### src/rtl/pipe_gen.sv
// Scrolling pipe field for the 16x16 Flappy Bird matrix: 16 columns shift toward
// the bird (column 0) on each pipe tick, with new pipes spawned at column 15.
module pipe_gen #(
  parameter int          GAP_H   = 4,
  parameter int          PIPE_W  = 2,
  parameter int          SPACING = 6,
  parameter logic [7:0]  SEED    = 8'hA5
) (
  input  logic        clk,
  input  logic        reset,
  input  logic        clkP,
  input  logic        run,
  input  logic        gameover,
  input  logic [3:0]  col_sel,
  output logic [15:0] pipe,
  output logic [15:0] col_data,
  output logic        spawn
);

  localparam int R = 15 - GAP_H;

  typedef enum logic {
    ST_GAP  = 1'b0,
    ST_BODY = 1'b1
  } state_t;

  logic [15:0] col_q [16];
  logic [15:0] col_d [16];
  logic [15:0] pat_q, pat_d;
  logic [3:0]  spc_cnt_q, spc_cnt_d;
  logic [2:0]  w_cnt_q, w_cnt_d;
  logic [7:0]  lfsr_q, lfsr_d;
  logic        spawn_q, spawn_d;
  state_t      state_q, state_d;
  logic        adv_s;
  logic [15:0] new_col_s;

  function automatic logic [7:0] lfsr_next(input logic [7:0] l);
    return {l[6:0], l[7] ^ l[5] ^ l[4] ^ l[3]};
  endfunction

  // Fold the 4-bit random value into 0..R-1 so the gap never touches rows 0 or 15.
  function automatic logic [15:0] gap_pattern(input logic [7:0] l);
    logic [3:0]  c;
    logic [3:0]  r;
    logic [4:0]  lo;
    logic [15:0] mask;
    c = l[3:0];
    if (c >= 4'(R)) begin
      r = c - 4'(R);
    end else begin
      r = c;
    end
    lo   = {1'b0, r} + 5'd1;
    mask = ((16'd1 << GAP_H) - 16'd1) << lo;
    return ~mask;
  endfunction

  assign adv_s = clkP & run & ~gameover;

  // Next-state: column shift, spawn FSM, spacing/width counters and LFSR.
  always_comb begin
    col_d     = col_q;
    pat_d     = pat_q;
    spc_cnt_d = spc_cnt_q;
    w_cnt_d   = w_cnt_q;
    lfsr_d    = lfsr_q;
    state_d   = state_q;
    spawn_d   = 1'b0;
    new_col_s = 16'h0000;
    if (adv_s) begin
      case (state_q)
        ST_GAP: begin
          if (spc_cnt_q == 4'd0) begin
            new_col_s = gap_pattern(lfsr_q);
            pat_d     = new_col_s;
            lfsr_d    = lfsr_next(lfsr_q);
            spawn_d   = 1'b1;
            w_cnt_d   = 3'(PIPE_W - 1);
            if (PIPE_W > 1) begin
              state_d = ST_BODY;
            end else begin
              state_d = ST_GAP;
            end
          end else begin
            new_col_s = 16'h0000;
          end
        end
        ST_BODY: begin
          new_col_s = pat_q;
          w_cnt_d   = w_cnt_q - 3'd1;
          if (w_cnt_q == 3'd1) begin
            state_d = ST_GAP;
          end else begin
            state_d = ST_BODY;
          end
        end
        default: begin
          new_col_s = 16'h0000;
          state_d   = ST_GAP;
        end
      endcase
      if (spc_cnt_q == 4'(SPACING - 1)) begin
        spc_cnt_d = 4'd0;
      end else begin
        spc_cnt_d = spc_cnt_q + 4'd1;
      end
      for (int i = 0; i < 15; i++) begin
        col_d[i] = col_q[i + 1];
      end
      col_d[15] = new_col_s;
    end else begin
      spawn_d = 1'b0;
    end
  end

  // State registers; reset clears the field and reloads the LFSR seed.
  always_ff @(posedge clk or negedge reset) begin
    if (!reset) begin
      for (int i = 0; i < 16; i++) begin
        col_q[i] <= 16'h0000;
      end
      pat_q     <= 16'h0000;
      spc_cnt_q <= 4'd0;
      w_cnt_q   <= 3'd0;
      lfsr_q    <= SEED;
      state_q   <= ST_GAP;
      spawn_q   <= 1'b0;
    end else begin
      for (int i = 0; i < 16; i++) begin
        col_q[i] <= col_d[i];
      end
      pat_q     <= pat_d;
      spc_cnt_q <= spc_cnt_d;
      w_cnt_q   <= w_cnt_d;
      lfsr_q    <= lfsr_d;
      state_q   <= state_d;
      spawn_q   <= spawn_d;
    end
  end

  assign pipe     = col_q[0];
  assign col_data = col_q[col_sel];
  assign spawn    = spawn_q;

endmodule

### config.mk
export PLATFORM = asap7
export DESIGN_NAME = pipe_gen
export DESIGN_NICKNAME = d
export VERILOG_FILES = /design/src/rtl/pipe_gen.sv
export SDC_FILE = /design/constraint.sdc
export NUM_CORES = 1
export LEC_CHECK = 0
export BUFFER_PORTS_ARGS = -buffer_cell BUFx3_ASAP7_75t_R
export CAP_MARGIN = 0
export CORE_MARGIN = 1
export CORE_UTILIZATION = 35
export CORNER = WC
export CTS_BUF_LIST = BUFx8_ASAP7_75t_R
export CTS_CLUSTER_SIZE = 20
export DETAILED_ROUTE_END_ITERATION = 7
export MAX_ROUTING_LAYER = M5
export PLACE_DENSITY = 0.55
export RECOVER_POWER = 100
export SLEW_MARGIN = 10
export SYNTH_ARGS = -nofsm -noshare
export SYNTH_HDL_FRONTEND = slang
export SYNTH_SLANG_ARGS = --single-unit
### constraint.sdc
# times in ps, capacitances in fF
create_clock -name clk -period 360 [get_ports clk]
set_input_delay 36 -clock clk [delete_from_list [all_inputs] [get_ports clk]]
set_output_delay 36 -clock clk [all_outputs]
set_load 1 [all_outputs]
### asap7_excerpts/config.mk
# From asap7/config.mk (excerpt)
# A value set with ?= is a default, which the design's own settings replace.
export DONT_USE_CELLS          = *x1p*_ASAP7* *xp*_ASAP7*
export DONT_USE_CELLS          += SDF* ICG*
export PLACE_DENSITY ?= 0.60
export MIN_ROUTING_LAYER       ?= M2
export MIN_CLK_ROUTING_LAYER   ?= M4
export MAX_ROUTING_LAYER       ?= M7
### asap7_excerpts/tech.lef
# From asap7/lef/asap7_tech_1x_201209.lef (excerpt)
LAYER M2
  TYPE ROUTING ;
  DIRECTION HORIZONTAL ;
  WIDTH 0.018 ;
  PITCH 0.045 0.036 ;
END M2
LAYER M3
  TYPE ROUTING ;
  DIRECTION VERTICAL ;
  PITCH 0.036 ;
  WIDTH 0.018 ;
END M3
LAYER M4
  TYPE ROUTING ;
  DIRECTION HORIZONTAL ;
  PITCH 0.048 ;
  WIDTH 0.024 ;
END M4
LAYER M5
  TYPE ROUTING ;
  DIRECTION VERTICAL ;
  PITCH 0.048 ;
  WIDTH 0.024 ;
END M5
LAYER M6
  TYPE ROUTING ;
  DIRECTION HORIZONTAL ;
  PITCH 0.064 ;
  WIDTH 0.032 ;
END M6
LAYER M7
  TYPE ROUTING ;
  DIRECTION VERTICAL ;
  PITCH 0.064 ;
  WIDTH 0.032 ;
  TYPE ROUTING ;
  DIRECTION VERTICAL ;
END M7
# From asap7/lef/asap7sc7p5t_28_R_1x_220121a.lef (excerpt)
SITE asap7sc7p5t
  CLASS CORE ;
  SIZE 0.054 BY 0.270 ;
END asap7sc7p5t
### asap7_excerpts/setRC.tcl
# From asap7/setRC.tcl (excerpt)
# kohm/um and fF/um, for estimates until the routed wires are extracted.
set_layer_rc -layer M2 -resistance 4.62311E-02 -capacitance 1.84542E-01
set_layer_rc -layer M3 -resistance 3.63251E-02 -capacitance 1.53955E-01
set_layer_rc -layer M4 -resistance 2.03083E-02 -capacitance 1.89434E-01
set_layer_rc -layer M5 -resistance 1.93005E-02 -capacitance 1.71593E-01
set_layer_rc -layer M6 -resistance 1.18619E-02 -capacitance 1.76146E-01
set_layer_rc -layer M7 -resistance 1.25311E-02 -capacitance 1.47030E-01
set_wire_rc -signal -resistance 3.23151E-02 -capacitance 1.73323E-01
set_wire_rc -clock -resistance 5.13971E-02 -capacitance 1.44549E-01
### asap7_excerpts/cells.lib
/* An excerpt, not the whole library; the values are those that the flow read. It holds, for a
   selection of cell families, the type with the most total area after synthesis of the first run.
   It also covers part of the worst setup path after layout of the first run. Delay tables are given
   for some arcs of that path, cut to the rows and columns near its slews and loads. Where several
   tables fit an arc's edges, the slowest sets its delay; tables that set no delay on this path are
   left out. All files have the units and conditions of the first. Other cells, attributes and
   tables are omitted. */
/* asap7/lib/NLDM/asap7sc7p5t_AO_RVT_SS_nldm_211120.lib.gz */
library (asap7sc7p5t_AO_RVT_SS_nldm_211120) {
  delay_model : table_lookup;
  capacitive_load_unit (1,ff);
  leakage_power_unit : "1pW";
  time_unit : "1ps";
  voltage_unit : "1V";
  input_threshold_pct_fall : 50;
  input_threshold_pct_rise : 50;
  nom_temperature : 100;
  nom_voltage : 0.63;
  output_threshold_pct_fall : 50;
  output_threshold_pct_rise : 50;
  slew_lower_threshold_pct_fall : 10;
  slew_lower_threshold_pct_rise : 10;
  slew_upper_threshold_pct_fall : 90;
  slew_upper_threshold_pct_rise : 90;
  operating_conditions (PVT_0P63V_100C) {
    process : 1;
    temperature : 100;
    voltage : 0.63;
  }
  cell (AOI21x1_ASAP7_75t_R) {
    area : 0.11664;
    leakage_power () {
      value : 1808.77;
    }
    pin (Y) {
      direction : output;
      function : "(!A1 * !B) + (!A2 * !B)";
    }
    pin (A1) {
      direction : input;
      capacitance : 1.02945;
    }
    pin (A2) {
      direction : input;
      capacitance : 0.885352;
    }
    pin (B) {
      direction : input;
      capacitance : 1.06635;
    }
  }
}
/* asap7/lib/NLDM/asap7sc7p5t_INVBUF_RVT_SS_nldm_220122.lib.gz */
library (asap7sc7p5t_INVBUF_RVT_SS_nldm_211120) {
  lu_table_template (delay_template_7x7_x1) {
    variable_1 : input_net_transition;
    variable_2 : total_output_net_capacitance;
  }
  cell (BUFx2_ASAP7_75t_R) {
    area : 0.0729;
    leakage_power () {
      value : 1885.9;
    }
    pin (Y) {
      direction : output;
      function : "A";
    }
    pin (A) {
      direction : input;
      capacitance : 0.5065;
    }
  }
  cell (BUFx3_ASAP7_75t_R) {
    area : 0.08748;
    pin (Y) {
      direction : output;
      function : "A";
      timing () {
        related_pin : "A";
        timing_sense : positive_unate;
        timing_type : combinational;
        cell_fall (delay_template_7x7_x1) {
          index_1 ("10, 20, 40, 80");
          index_2 ("1.44, 2.88");
          values ( \
            "26.432, 29.8185", \
            "30.0864, 33.4763", \
            "37.0392, 40.4033", \
            "47.6339, 51.3206" \
          );
        }
      }
    }
    pin (A) {
      direction : input;
      capacitance : 0.587707;
    }
  }
}
/* asap7/lib/NLDM/asap7sc7p5t_OA_RVT_SS_nldm_211120.lib.gz */
library (asap7sc7p5t_OA_RVT_SS_nldm_211120) {
  lu_table_template (delay_template_7x7_x1) {
    variable_1 : input_net_transition;
    variable_2 : total_output_net_capacitance;
  }
  cell (OA211x2_ASAP7_75t_R) {
    area : 0.11664;
    pin (Y) {
      direction : output;
      function : "(A1 * B * C) + (A2 * B * C)";
      timing () {
        related_pin : "B";
        timing_sense : positive_unate;
        timing_type : combinational;
        when : "(A1 * A2 * C)";
        cell_fall (delay_template_7x7_x1) {
          index_1 ("10, 20, 40, 80");
          index_2 ("1.44, 2.88");
          values ( \
            "54.3689, 60.5942", \
            "57.5715, 63.7942", \
            "64.5959, 70.8144", \
            "79.7972, 85.8514" \
          );
        }
      }
    }
    pin (A1) {
      direction : input;
      capacitance : 0.452518;
    }
    pin (A2) {
      direction : input;
      capacitance : 0.481403;
    }
    pin (B) {
      direction : input;
      capacitance : 0.364942;
    }
    pin (C) {
      direction : input;
      capacitance : 0.375156;
    }
  }
  cell (OA21x2_ASAP7_75t_R) {
    area : 0.10206;
    leakage_power () {
      value : 2495.68;
    }
    pin (Y) {
      direction : output;
      function : "(A1 * B) + (A2 * B)";
    }
    pin (A1) {
      direction : input;
      capacitance : 0.513005;
    }
    pin (A2) {
      direction : input;
      capacitance : 0.542924;
    }
    pin (B) {
      direction : input;
      capacitance : 0.531608;
    }
  }
}
/* asap7/lib/NLDM/asap7sc7p5t_SEQ_RVT_SS_nldm_220123.lib */
library (asap7sc7p5t_SEQ_RVT_SS_nldm_220123) {
  lu_table_template (delay_template_7x7) {
    variable_1 : input_net_transition;
    variable_2 : total_output_net_capacitance;
  }
  cell (DFFASRHQNx1_ASAP7_75t_R) {
    area : 0.37908;
    leakage_power () {
      value : 4004.39;
    }
    pin (QN) {
      direction : output;
      function : "IQN";
      timing () {
        related_pin : "CLK";
        timing_sense : non_unate;
        timing_type : rising_edge;
        cell_rise (delay_template_7x7) {
          index_1 ("20, 40");
          index_2 ("1.44, 2.88, 5.76");
          values ( \
            "89.1247, 102.605, 124.919", \
            "96.0466, 109.524, 131.846" \
          );
        }
      }
    }
    pin (CLK) {
      direction : input;
      capacitance : 0.433982;
    }
    pin (D) {
      direction : input;
      capacitance : 0.527811;
    }
    pin (RESETN) {
      direction : input;
      capacitance : 0.704025;
    }
    pin (SETN) {
      direction : input;
      capacitance : 1.02641;
    }
    ff (IQN,IQNN) {
      clear : "!SETN";
      clocked_on : "CLK";
      next_state : "!D";
      preset : "!RESETN";
    }
  }
}
/* asap7/lib/NLDM/asap7sc7p5t_SIMPLE_RVT_SS_nldm_211120.lib.gz */
library (asap7sc7p5t_SIMPLE_RVT_SS_nldm_211120) {
  lu_table_template (delay_template_7x7_x1) {
    variable_1 : input_net_transition;
    variable_2 : total_output_net_capacitance;
  }
  cell (NAND2x1_ASAP7_75t_R) {
    area : 0.08748;
    leakage_power () {
      value : 1019.9;
    }
    pin (Y) {
      direction : output;
      function : "(!A) + (!B)";
      timing () {
        related_pin : "B";
        timing_sense : negative_unate;
        timing_type : combinational;
        cell_fall (delay_template_7x7_x1) {
          index_1 ("40, 80");
          index_2 ("0.72, 1.44, 2.88");
          values ( \
            "17.6222, 22.6604, 30.5918", \
            "22.5577, 29.4689, 40.4363" \
          );
        }
      }
    }
    pin (A) {
      direction : input;
      capacitance : 0.924899;
    }
    pin (B) {
      direction : input;
      capacitance : 0.924444;
    }
  }
  cell (OR4x1_ASAP7_75t_R) {
    area : 0.10206;
    pin (Y) {
      direction : output;
      function : "(A) + (B) + (C) + (D)";
      timing () {
        related_pin : "C";
        timing_sense : positive_unate;
        timing_type : combinational;
        cell_fall (delay_template_7x7_x1) {
          index_1 ("20, 40, 80");
          index_2 ("0.72, 1.44, 2.88, 5.76");
          values ( \
            "58.7006, 65.0076, 75.1061, 91.827", \
            "62.1578, 68.4598, 78.5703, 95.2756", \
            "68.5641, 74.97, 85.1382, 101.969" \
          );
        }
      }
    }
    pin (A) {
      direction : input;
      capacitance : 0.553988;
    }
    pin (B) {
      direction : input;
      capacitance : 0.50988;
    }
    pin (C) {
      direction : input;
      capacitance : 0.505853;
    }
    pin (D) {
      direction : input;
      capacitance : 0.524946;
    }
  }
}
Use of the excerpt's cells after synthesis of the first run
instances and area
  library cell      number  area (µm²)
  DFFASRHQNx1       272     103.110
  NAND2x1           297     25.982
  OA21x2            202     20.616
  OA211x2           127     14.813
  AOI21x1           63      7.348
  BUFx2             100     7.290
  BUFx3             27      2.362
  OR4x1             17      1.735
  other types (24)  358     29.029
  total             1,463   212.285

Slew, load and delay along the final worst setup path of the first run
Loads are pin plus wire capacitance. Wire resistance can move a delay away from a plain table lookup.

start of the path
  path kind = reg-to-output
  launch clock arrival = 118.0 ps

arcs
  library cell  timing arc  edge in and out  input wire delay (ps)  input transition (ps)  load capacitance (fF)  cell delay (ps)  arrival at the output (ps)
  DFFASRHQNx1   CLK to QN   rise to rise     0.0                    22.3                   1.56                   91.0             209.0
  NAND2x1       B to Y      rise to fall     0.2                    43.3                   0.55                   16.8             226.0
  OA211x2       B to Y      fall to fall     0.0                    17.9                   0.89                   54.5             280.6
  OR4x1         C to Y      fall to fall     0.1                    21.3                   2.34                   71.2             351.9
  OA211x2       B to Y      fall to fall     0.7                    40.9                   1.67                   65.9             418.5
  BUFx3         A to Y      fall to fall     0.4                    25.5                   1.19                   31.4             450.2

end of the path
  arrival = 450.3 ps
  data required time = 324.0 ps
  path slack = -126.3 ps

==> flow_metrics.tcl, run 1 <==
set metrics [dict create \
    status "finished with violations" \
    violations "max-slew violations, negative setup slack" \
    p_int_uw 1850 \
    grt_max_degree 60 \
    cts-htree-levels 2 \
    drc 0 \
    antenna_left 0 \
    p_seq_share_pct 40.9 \
    async_flop_share_pct 100 \
    clkPwrFrac_pct 23.7 \
    dr.pass1.iters 4 \
    hold_slack_ps 26.6 \
    netlist_area_um2 212 \
    clock_skew_ps 7.39 \
    power.density_mw_per_mm2 10500 \
    wl_m3_mm 2.12 \
    finalSetupTns_ps -2097 \
    routed_wl_mm 4.42 \
    cp-end-kind "primary output" \
    report.final.slew_viol_count 60 \
    fin_nets 1973 \
    ys_seq_area_share_pct 48.6 \
    drtIter0Drc 401 \
    cp_max_fo 2 \
    r2r_cells 5 \
    place_inst 2066 \
    critPathLaunch "col_q[236]" \
    synth.largest_area_cell "DFFASRHQNx1" \
    gp_congestion 0.611 \
    leakagePower_uw 2.50 \
    clock_sinks 272 \
    post-dp-hpwl_mm 3.01 \
    synth.avg_cell_area_um2 0.145 \
    synth_cell_types 32 \
    r2r-end "col_q[10]" \
    fill_cells 3050 \
    period_share_pct 135 \
    fin_crit_ps 486 \
    diodes 0 \
    hold_path_class "in2reg" \
    critPathLaunchType "register" \
    grt-ovfl-total 0 \
    m4_length_um 308 \
    grt_setup_unrepaired "true" \
    start_util_pct 35.6 \
    irDropWorstVdd_uv 3030 \
    finalSetupViolations 35 \
    netlist_top_cells_area "DFFASRHQNx1 49%, NAND2x1 12%, OA21x2 9.7%" \
    fmax_ghz 2.06 \
    grt_pass1_vias 13227 \
    ys.flop_type "DFFASRHQNx1" \
    comb_power_share_pct 35.5 \
    r2r_start "spc_cnt_q[3]" \
    fin_area_um2 255 \
    synth_seq_cells 272 \
    dieArea_um2 709 \
    worst_slack_ps -126 \
    wire_per_inst_um 2.03 \
    synth_common_cells "297 x NAND2x1, 272 x DFFASRHQNx1, 202 x OA21x2, 135 x INVx1, 127 x OA211x2" \
    syn_inst 1463 \
    clk_pin_slew_ps 22 \
    m2_length_mm 1.88 \
    avgViaCountPerCell 6.80 \
    crit_type "reg2out" \
    cap_violations 0 \
    cts_tree "built" \
    grt.total_usage_pct 9.72 \
    core_um2 597 \
    drive_gt1_share_pct 40.7 \
    clk_path_buf_depth 3 \
    synth.most_common_cell "NAND2x1" \
    syn_to_final_growth_pct 19.9 \
    synth_top_area_share_pct 48.6 \
    r2r_setup_slack_ps -25 \
    pin_count 42 \
    place_ws_ps -47.2 \
    dieWidth_um 26.6 \
    cts_root_buffer "BUFx8" \
    die_h_um 26.6 \
    clk_latency_ps 119 \
    worstMarginPinSlew_ps 428 \
    cts-buffers-inserted 36 \
    placed_area_um2 243 \
    vias 14764 \
    yosys_warnings 1 \
    cp.required_ps 324 \
    fp-row-count 90 \
    crit_arrival_ps 450 \
    p_switching_uw 808 \
    fin_cells 2171 \
    cp-endpoint "col_data[12]" \
    timing.slew.headroom_pct -33.7 \
    finalHoldViolations 0 \
    swShare_pct 30.4 \
    grt_pass1_wl_mm 6.87 \
    numPortBuffers 41 \
]
power by group through the flow:
| stage | clock network (µW) | logic, µW | registers, µW |
|---|---|---|---|
| after floorplan | 0 | 648 | 1130 |
| after global placement | 0 | 910 | 1100 |
| after detailed placement | 0 | 915 | 1100 |
| after CTS | 640 | 935 | 1090 |
| after global routing | 668 | 995 | 1100 |
| final | 630 | 944 | 1090 |
worst min-delay path by stage:
stage	from	to	slack, ps	depth (start not counted)
after detailed placement	reset	col_q[170]	58	1
after global routing	run	lfsr_q[0]	18	4
after CTS	reset	col_q[134]	4	4
after global placement	reset	col_q[138]	55	1
after floorplan	reset	lfsr_q[0]	-7	0
final	run	lfsr_q[0]	27	4
worst max-delay path: stages (launching register included):
cell and delay (ps):
DFFASRHQNx1 91, NAND2x1 17, OA211x2 54, OR4x1 71, OA211x2 66, BUFx3 31
what timing repair did:
item / in CTS / in global routing
pin swaps: 52 / 11
endpoints found under the hold margin: 63 / 0
cloned: 1 / 0
setup buffers: 15 / 21
hold buffers: 3 / 0
setup endpoints to repair: 32 / 34
metal layers:
| layer | track usage, % | part of all wire, % | up-vias |
|---|---|---|---|
| M6 | - | 0 | 0 |
| M4 | 1.41 | 7.0 | 86 |
| M7 | - | 0 | - |
| M2 | 18.9 | 43 | 8503 |
| M1 | - | - | 5585 |
| M3 | 14.6 | 48 | 590 |
| M5 | 1.61 | 2.3 | 0 |
area by class of cell:
class	count	area, µm²	share of cell area (%)
Multi-Input combinational cell	910	91.2	35.8
Tie cell	272	11.9	4.67
Clock buffer	50	8.75	3.44
Tap cell	180	5.25	2.06
Inverter	137	6.11	2.40
Sequential cell	272	103	40.5
Timing Repair Buffer	335	27.5	10.8
Clock inverter	15	0.700	0.275
cell usage in the layout (no fill, tap or decap), types with 2 or more instances in the layout:
| cell | netlist | routed |
|---|---|---|
| DFFASRHQNx1 | 272 | 272 |
| OAI21x1 | 10 | 10 |
| AND4x1 | 2 | 3 |
| BUFx6f | 13 | 22 |
| INVx1 | 135 | 147 |
| BUFx2 | 100 | 267 |
| OA211x2 | 127 | 127 |
| INVx2 | 2 | 3 |
| BUFx8 | 0 | 51 |
| TIEHIx1 | 1 | 272 |
| NAND3x1 | 2 | 2 |
| OR4x1 | 17 | 17 |
| BUFx3 | 27 | 39 |
| AND3x1 | 9 | 9 |
| AND2x2 | 55 | 53 |
| NOR2x1 | 21 | 21 |
| XNOR2x2 | 5 | 5 |
| OR2x2 | 7 | 7 |
| BUFx12f | 4 | 4 |
| OA33x2 | 15 | 15 |
| OA21x2 | 202 | 202 |
| AND2x4 | 0 | 2 |
| AOI21x1 | 63 | 63 |
| OAI22x1 | 2 | 2 |
| NAND2x2 | 1 | 5 |
| NAND2x1 | 297 | 293 |
| OR3x1 | 18 | 18 |
| AO21x1 | 50 | 50 |
cells by family (layout without fill, tap and decap cells):
group	count (synthesis)	after routing	share of synthesized area, %
other	1	272	0.0206
AND/OR/NAND/NOR	432	433	18.1
buffers and inverters	281	537	8.77
flip-flops	272	272	48.6
AO/OA/AOI/OAI	471	471	24.1
XOR/XNOR	6	6	0.453
sequential cells by signal (all words and copies together), names as in the netlist:
register,count
w_cnt_q,3
spc_cnt_q,4
pat_q,15
col_q,225
state_q,1
pipe,15
lfsr_q,8
spawn,1
stage by stage:
step	util, %	total power [µW]
after global routing	42.6	2760
after CTS	42.7	2660
after global placement	40.7	2010
after detailed placement	40.7	2020
final	42.6	2660
after floorplan	-	1770
No activity file was read; power rests on OpenSTA's default activity.
==> run 2, diff against run 1 <==
CELL_PAD_IN_SITES_DETAIL_PLACEMENT = 0   (was unset)
CELL_PAD_IN_SITES_GLOBAL_PLACEMENT = 1   (was unset)
PLACE_DENSITY = 0.63   (was 0.55)
==> run 2 against run 1 <==
Against the previous run:
- the flow still finishes with violations (max-slew violations, negative setup slack)
- fmax up 1.4%
- clock-buffer cell count is 9 lower
- critical path depth did not move
- sequential cell count unchanged
- worst setup slack improved by 6.7 ps
- non-clock buffer count is 6 higher
- hold slack worse by 1.8 ps
- utilization shrank 0.43 points
- via count decreased by 0.11%
- clock skew is 0.80 ps lower
- cell area is 1.0% lower
- critical path type unchanged
- critical endpoint is now col_data[2]
- largest power group unchanged
==> flow_metrics.tcl, run 2 (synthesis gave the netlist of run 1 again) <==
set metrics [dict create \
    clock_skew_ps 6.59 \
    fmax_ghz 2.08 \
    irDropWorstVdd_uv 3150 \
    clk_pin_slew_ps 20 \
    finalSetupTns_ps -1962 \
    antenna_left 0 \
    violations "max-slew violations, negative setup slack" \
    cp-end-kind "primary output" \
    utilization_pct 42.2 \
    report.final.slew_viol_count 70 \
    cts_root_buffer "BUFx8" \
    numPortBuffers 41 \
    timing.slew.headroom_pct -69.3 \
    cts_tree "built" \
    period_share_pct 133 \
    dieWidth_um 26.6 \
    fp-row-count 90 \
    cts-buffers-inserted 37 \
    cp_max_fo 2 \
    hold_slack_ps 24.8 \
    cp.required_ps 324 \
    slowest_stage "DFFASRHQNx1" \
    die_h_um 26.6 \
    final_cell_mix "298 x NAND2x1, 280 x BUFx2, 272 x DFFASRHQNx1, 272 x TIEHIx1, 202 x OA21x2" \
    routed_wl_mm 4.51 \
    final_common_cell "NAND2x1" \
    crit_chain "NAND2x1 > OA211x2 > OA33x2 > OA211x2 > BUFx3" \
    clk_latency_ps 117 \
    avgViaCountPerCell 6.82 \
    m4_length_um 300 \
    worstMarginPinSlew_ps 542 \
    status "finished with violations" \
    crit_arrival_ps 444 \
    grt.total_usage_pct 10.1 \
    place_ws_ps -53.6 \
    critPathLaunchType "register" \
    fill_cells 3087 \
    core_um2 597 \
    largest_register_ffs 225 \
    cp_slowest_stage_delay_ps 98 \
    pin_count 42 \
    start_util_pct 35.6 \
    fin_nets 1980 \
    finalSetupViolations 31 \
    wire_per_inst_um 2.08 \
    grt_setup_unrepaired "true" \
    cap_violations 0 \
    dr.pass1.iters 6 \
    grt-ovfl-total 0 \
    grt_pass1_wl_mm 7.07 \
    gp_congestion 0.608 \
    wl_m3_mm 2.17 \
    power.density_mw_per_mm2 10200 \
    dieArea_um2 709 \
    finalHoldViolations 0 \
    m2_length_mm 1.93 \
    syn_to_final_growth_pct 18.7 \
    regMostFlops "col_q" \
    fin_crit_ps 480 \
    diodes 0 \
    drtIter0Drc 423 \
    leakagePower_uw 2.44 \
    clock_sinks 272 \
    vias 14748 \
    cts-htree-levels 2 \
    post-dp-hpwl_mm 3.17 \
    drive_gt1_share_pct 40.4 \
    drc 0 \
    grt_pass1_vias 13194 \
    cpMostUsedCell "OA211x2" \
    clk_path_buf_depth 3 \
    hold_path_class "in2reg" \
    worst_slack_ps -120 \
    crit_type "reg2out" \
    grt_max_degree 70 \
]
-- run 2: cell count changes in the layout (fill, tap and decap cells not counted), sizes merged --
cell  delta
BUF      -3
INV      -4
-- run 2: per-stage QoR --
stage | power [µW] | std cells | cell area [µm²]
floorplan | 1770 | 1734 | 225
global placement | 2030 | 2076 | 244
detailed placement | 2030 | 2076 | 244
CTS | 2600 | 2148 | 254
global route | 2690 | 2164 | 252
finish | 2580 | 2164 | 252
-- run 2: critical path, delay by kind of cell (launching register included) --
family / cells / cell delay (ps)
AND/OR/NAND/NOR: 1 / 19
AO/OA/AOI/OAI: 3 / 179
flip-flops: 1 / 98
buffers and inverters: 1 / 30
-- run 2: what timing repair did --
action	CTS	global route
setup buffers	17	14
endpoints found under the setup margin	27	39
pin swaps	40	19
hold endpoints to repair	83	4
hold buffers	3	1
cloned	0	1
-- run 2: power breakdown --
| group | internal (µW) | switching (µW) |
|---|---|---|
| Combinational | 516 | 425 |
| Clock | 306 | 246 |
| Sequential | 962 | 126 |
-- run 2: per-layer routing --
metal  share of wire (%)  track usage (%)
M5                   2.3             1.70
M4                   6.7             1.47
M2                    43             19.7
M3                    48             15.0
M6                     0                -
M7                     0                -
-- run 2: area by class of cell --
| cell class | instances | area (µm²) | area share (%) |
|---|---|---|---|
| Clock buffer | 41 | 7.17 | 2.85 |
| Clock inverter | 11 | 0.525 | 0.208 |
| Inverter | 137 | 6.05 | 2.40 |
| Multi-Input combinational cell | 910 | 90.6 | 36.0 |
| Sequential cell | 272 | 103 | 40.9 |
| Tap cell | 180 | 5.25 | 2.08 |
| Tie cell | 272 | 11.9 | 4.72 |
| Timing Repair Buffer | 341 | 27.3 | 10.9 |
-- run 2: final timing paths --
path	start	endpoint	slack, ps	cells past startpoint
min in group asynchronous	reset	col_q[169]	70	5
max reg2reg	spc_cnt_q[0]	pat_q[13]	-9	6
min	run	col_q[2]	25	5
max in group asynchronous	reset	lfsr_q[5]	-23	5
min reg2reg	pat_q[9]	pat_q[9]	82	1
max	col_q[2]	col_data[2]	-120	5
==> run 3, diff against run 2 <==
ABC_AREA = 1   (was unset)
CAP_MARGIN = unset   (was 0)
PLACE_DENSITY = 0.64   (was 0.63)
==> run 3 against run 2 <==
Against the previous run:
- the run still ends with max-slew violations, negative setup slack unresolved
- power fell by 16%
- sequential cell count unchanged
- sequential power shrank 14%
- clock power rose by 6.2%
- hold slack improved by 34 ps
- clock-buffer cell count up 3
- worst setup slack improved by 31 ps
- utilization is 0.81 points lower
- first-iteration DRC count decreased by 20%
- fmax is 7.0% higher
- sequential share of layout area grew 1.1 points
- non-clock buffer count is 111 lower
- critical path type unchanged
- critical endpoint is now col_data[13]
- largest cell class unchanged
==> flow_metrics.tcl, run 3 <==
set metrics [dict create \
    cp_slowest_stage_delay_ps 91 \
    clock_sinks 272 \
    dieArea_um2 700 \
    crit_arrival_ps 412 \
    fin_crit_ps 448 \
    grt-ovfl-total 0 \
    cpMostUsedCell "AO21x1" \
    syn_inst 1496 \
    grt_pass1_vias 13442 \
    cts-htree-levels 2 \
    m4_length_um 263 \
    grtUsagem4_pct 1.49 \
    final_cell_mix "423 x AO21x1, 272 x DFFASRHQNx1, 272 x TIEHIx1" \
    vias 14289 \
    r2r_setup_slack_ps -35 \
    crit_type "reg2out" \
    grt_setup_unrepaired "true" \
    cp.required_ps 324 \
    wire_per_inst_um 2.20 \
    report.final.slew_viol_count 107 \
    dr.pass1.iters 4 \
    irDropWorstVdd_uv 2610 \
    status "finished with violations" \
    synth_cell_types 35 \
    cap_violations 0 \
    power.density_mw_per_mm2 8880 \
    diodes 0 \
    clock_skew_ps 11.2 \
    routed_wl_mm 4.64 \
    m2_length_mm 1.89 \
    place_inst 2023 \
    netlist_area_um2 209 \
    clk_pin_slew_ps 23 \
    netlist_top_cells_area "DFFASRHQNx1 49%, AO21x1 18%, NOR2x1 11%" \
    die_h_um 26.5 \
    place_ws_ps -34.7 \
    finalSetupViolations 66 \
    critPathLaunchType "register" \
    grt_util_m3_pct 16.9 \
    fp-row-count 90 \
    cts_root_buffer "BUFx8" \
    period_share_pct 125 \
    timing.slew.headroom_pct -36.0 \
    grt_max_degree 58 \
    leakagePower_uw 2.39 \
    synth.largest_area_cell "DFFASRHQNx1" \
    grt_pass1_wl_mm 7.21 \
    fin_nets 1921 \
    cts_tree "built" \
    yosys_warnings 1 \
    ys.flop_type "DFFASRHQNx1" \
    cp_max_fo 2 \
    final_common_cell "AO21x1" \
    largest_register_ffs 225 \
    cp-end-kind "primary output" \
    slowest_stage "DFFASRHQNx1" \
    synth.avg_cell_area_um2 0.140 \
    violations "max-slew violations, negative setup slack" \
    regArea_um2 103 \
    pin_count 42 \
    async_flop_share_pct 100 \
    ys_seq_area_share_pct 49.3 \
    avgViaCountPerCell 6.77 \
    synth_seq_cells 272 \
    numPortBuffers 41 \
    core_um2 593 \
    synth_top_area_share_pct 49.3 \
    fill_cells 3083 \
    worstMarginPinSlew_ps 435 \
    cts-buffers-inserted 37 \
    dieWidth_um 26.5 \
    worst_slack_ps -88.2 \
    top_usage_layer "M2" \
    drtIter0Drc 338 \
    drc 0 \
    crit_chain "AO21x1 > AO21x1 > AND3x1 > NOR2x1 > AO22x2 > BUFx3" \
    synth.most_common_cell "AO21x1" \
    multi_input_area_um2 88.9 \
    post-dp-hpwl_mm 3.05 \
    wl_m3_mm 2.40 \
    grtUsagem2_pct 19.0 \
    drive_gt1_share_pct 19.0 \
    clk_latency_ps 122 \
    regMostFlops "col_q" \
    syn_to_final_growth_pct 17.3 \
    fin_cells 2112 \
    hold_path_class "in2reg" \
    clk_path_buf_depth 3 \
    antenna_left 0 \
    gp_congestion 0.605 \
    finalSetupTns_ps -2142 \
    start_util_pct 35.3 \
    finalHoldViolations 0 \
    grt.total_usage_pct 10.4 \
    synth_common_cells "423 x AO21x1, 272 x DFFASRHQNx1, 257 x NOR2x1, 156 x INVx1, 75 x BUFx2" \
    fmax_ghz 2.23 \
]
-- run 3: cell count changes after synthesis, moves of 22 or more --
| cell | before | now |
|---|---|---|
| AO21x1 | 50 | 423 |
| NAND2x1 | 297 | 15 |
| NOR2x1 | 21 | 257 |
| OA21x2 | 202 | 9 |
| OA211x2 | 127 | 1 |
| AND2x2 | 55 | 16 |
| BUFx2 | 100 | 75 |
| AND3x1 | 9 | 31 |
| AO22x1 | 0 | 22 |
-- run 3: final timing paths --
check / start / end / depth (start not counted)
min in group asynchronous: reset / col_q[13] / 4
worst max-delay path: col_q[13] / col_data[13] / 6
max in group asynchronous: reset / lfsr_q[2] / 4
worst min register to register: pat_q[0] / pat_q[0] / 1
worst min-delay path: clkP / w_cnt_q[0] / 5
worst max register to register: spc_cnt_q[1] / lfsr_q[7] / 8
-- run 3: cell type report --
type	count	area share (%)
flip-flops and latches	272	42.0
multi-input cells	932	36.2
repair buffers	230	8.25
tie cells	272	4.85
clock buffers	44	3.14
inverters	166	3.09
well taps	180	2.14
clock inverters	15	0.309
repair inverters	1	0.0297
-- run 3: power breakdown --
group,internal [µW],switching (µW)
Clock,330,255
Sequential,803,136
Combinational,340,316
Total,1470,706
-- run 3: worst max-delay path: cells and delay by family (launching register included) --
kind,cells,cell delay [ps]
simple gates,2,64
compound gates,3,107
buf+inv,1,28
flops,1,91
-- run 3: cells by family after synthesis --
kind of cell | share of synthesized area (%)
AOI/OAI and AO/OA | 24.8
xor gates and xnor gates | 0.460
buffers and inverters | 8.61
DFF | 49.3
other | 0.0209
and+or+nand+nor | 16.8
-- run 3: what timing repair did --
item / in CTS / in global routing
cloned: 1 / 1
hold buffers: 3 / 0
setup buffers: 15 / 13
pin swaps: 27 / 22
endpoints found under the hold margin: 72 / 0
setup endpoints to repair: 48 / 56
-- run 3: metrics by stage --
stage | hold slack (ps) | power (µW) | util, % | cell area (µm²)
final | 59.1 | 2180 | 41.4 | 245
after global routing | 62.5 | 2270 | 41.4 | 245
after CTS | 9.66 | 2200 | 41.5 | 246
after detailed placement | 52.4 | 1590 | 39.6 | 235
after global placement | 50.2 | 1590 | 39.6 | 235
after floorplan | -6.84 | 1440 | - | 221
-- run 3: layer usage --
layer | share of wire (%) | vias to the layer above
M7 | 0 | -
M6 | 0 | 0
M5 | 2.0 | 0
M4 | 5.7 | 80
M3 | 52 | 505
M2 | 41 | 8277
M1 | - | 5427
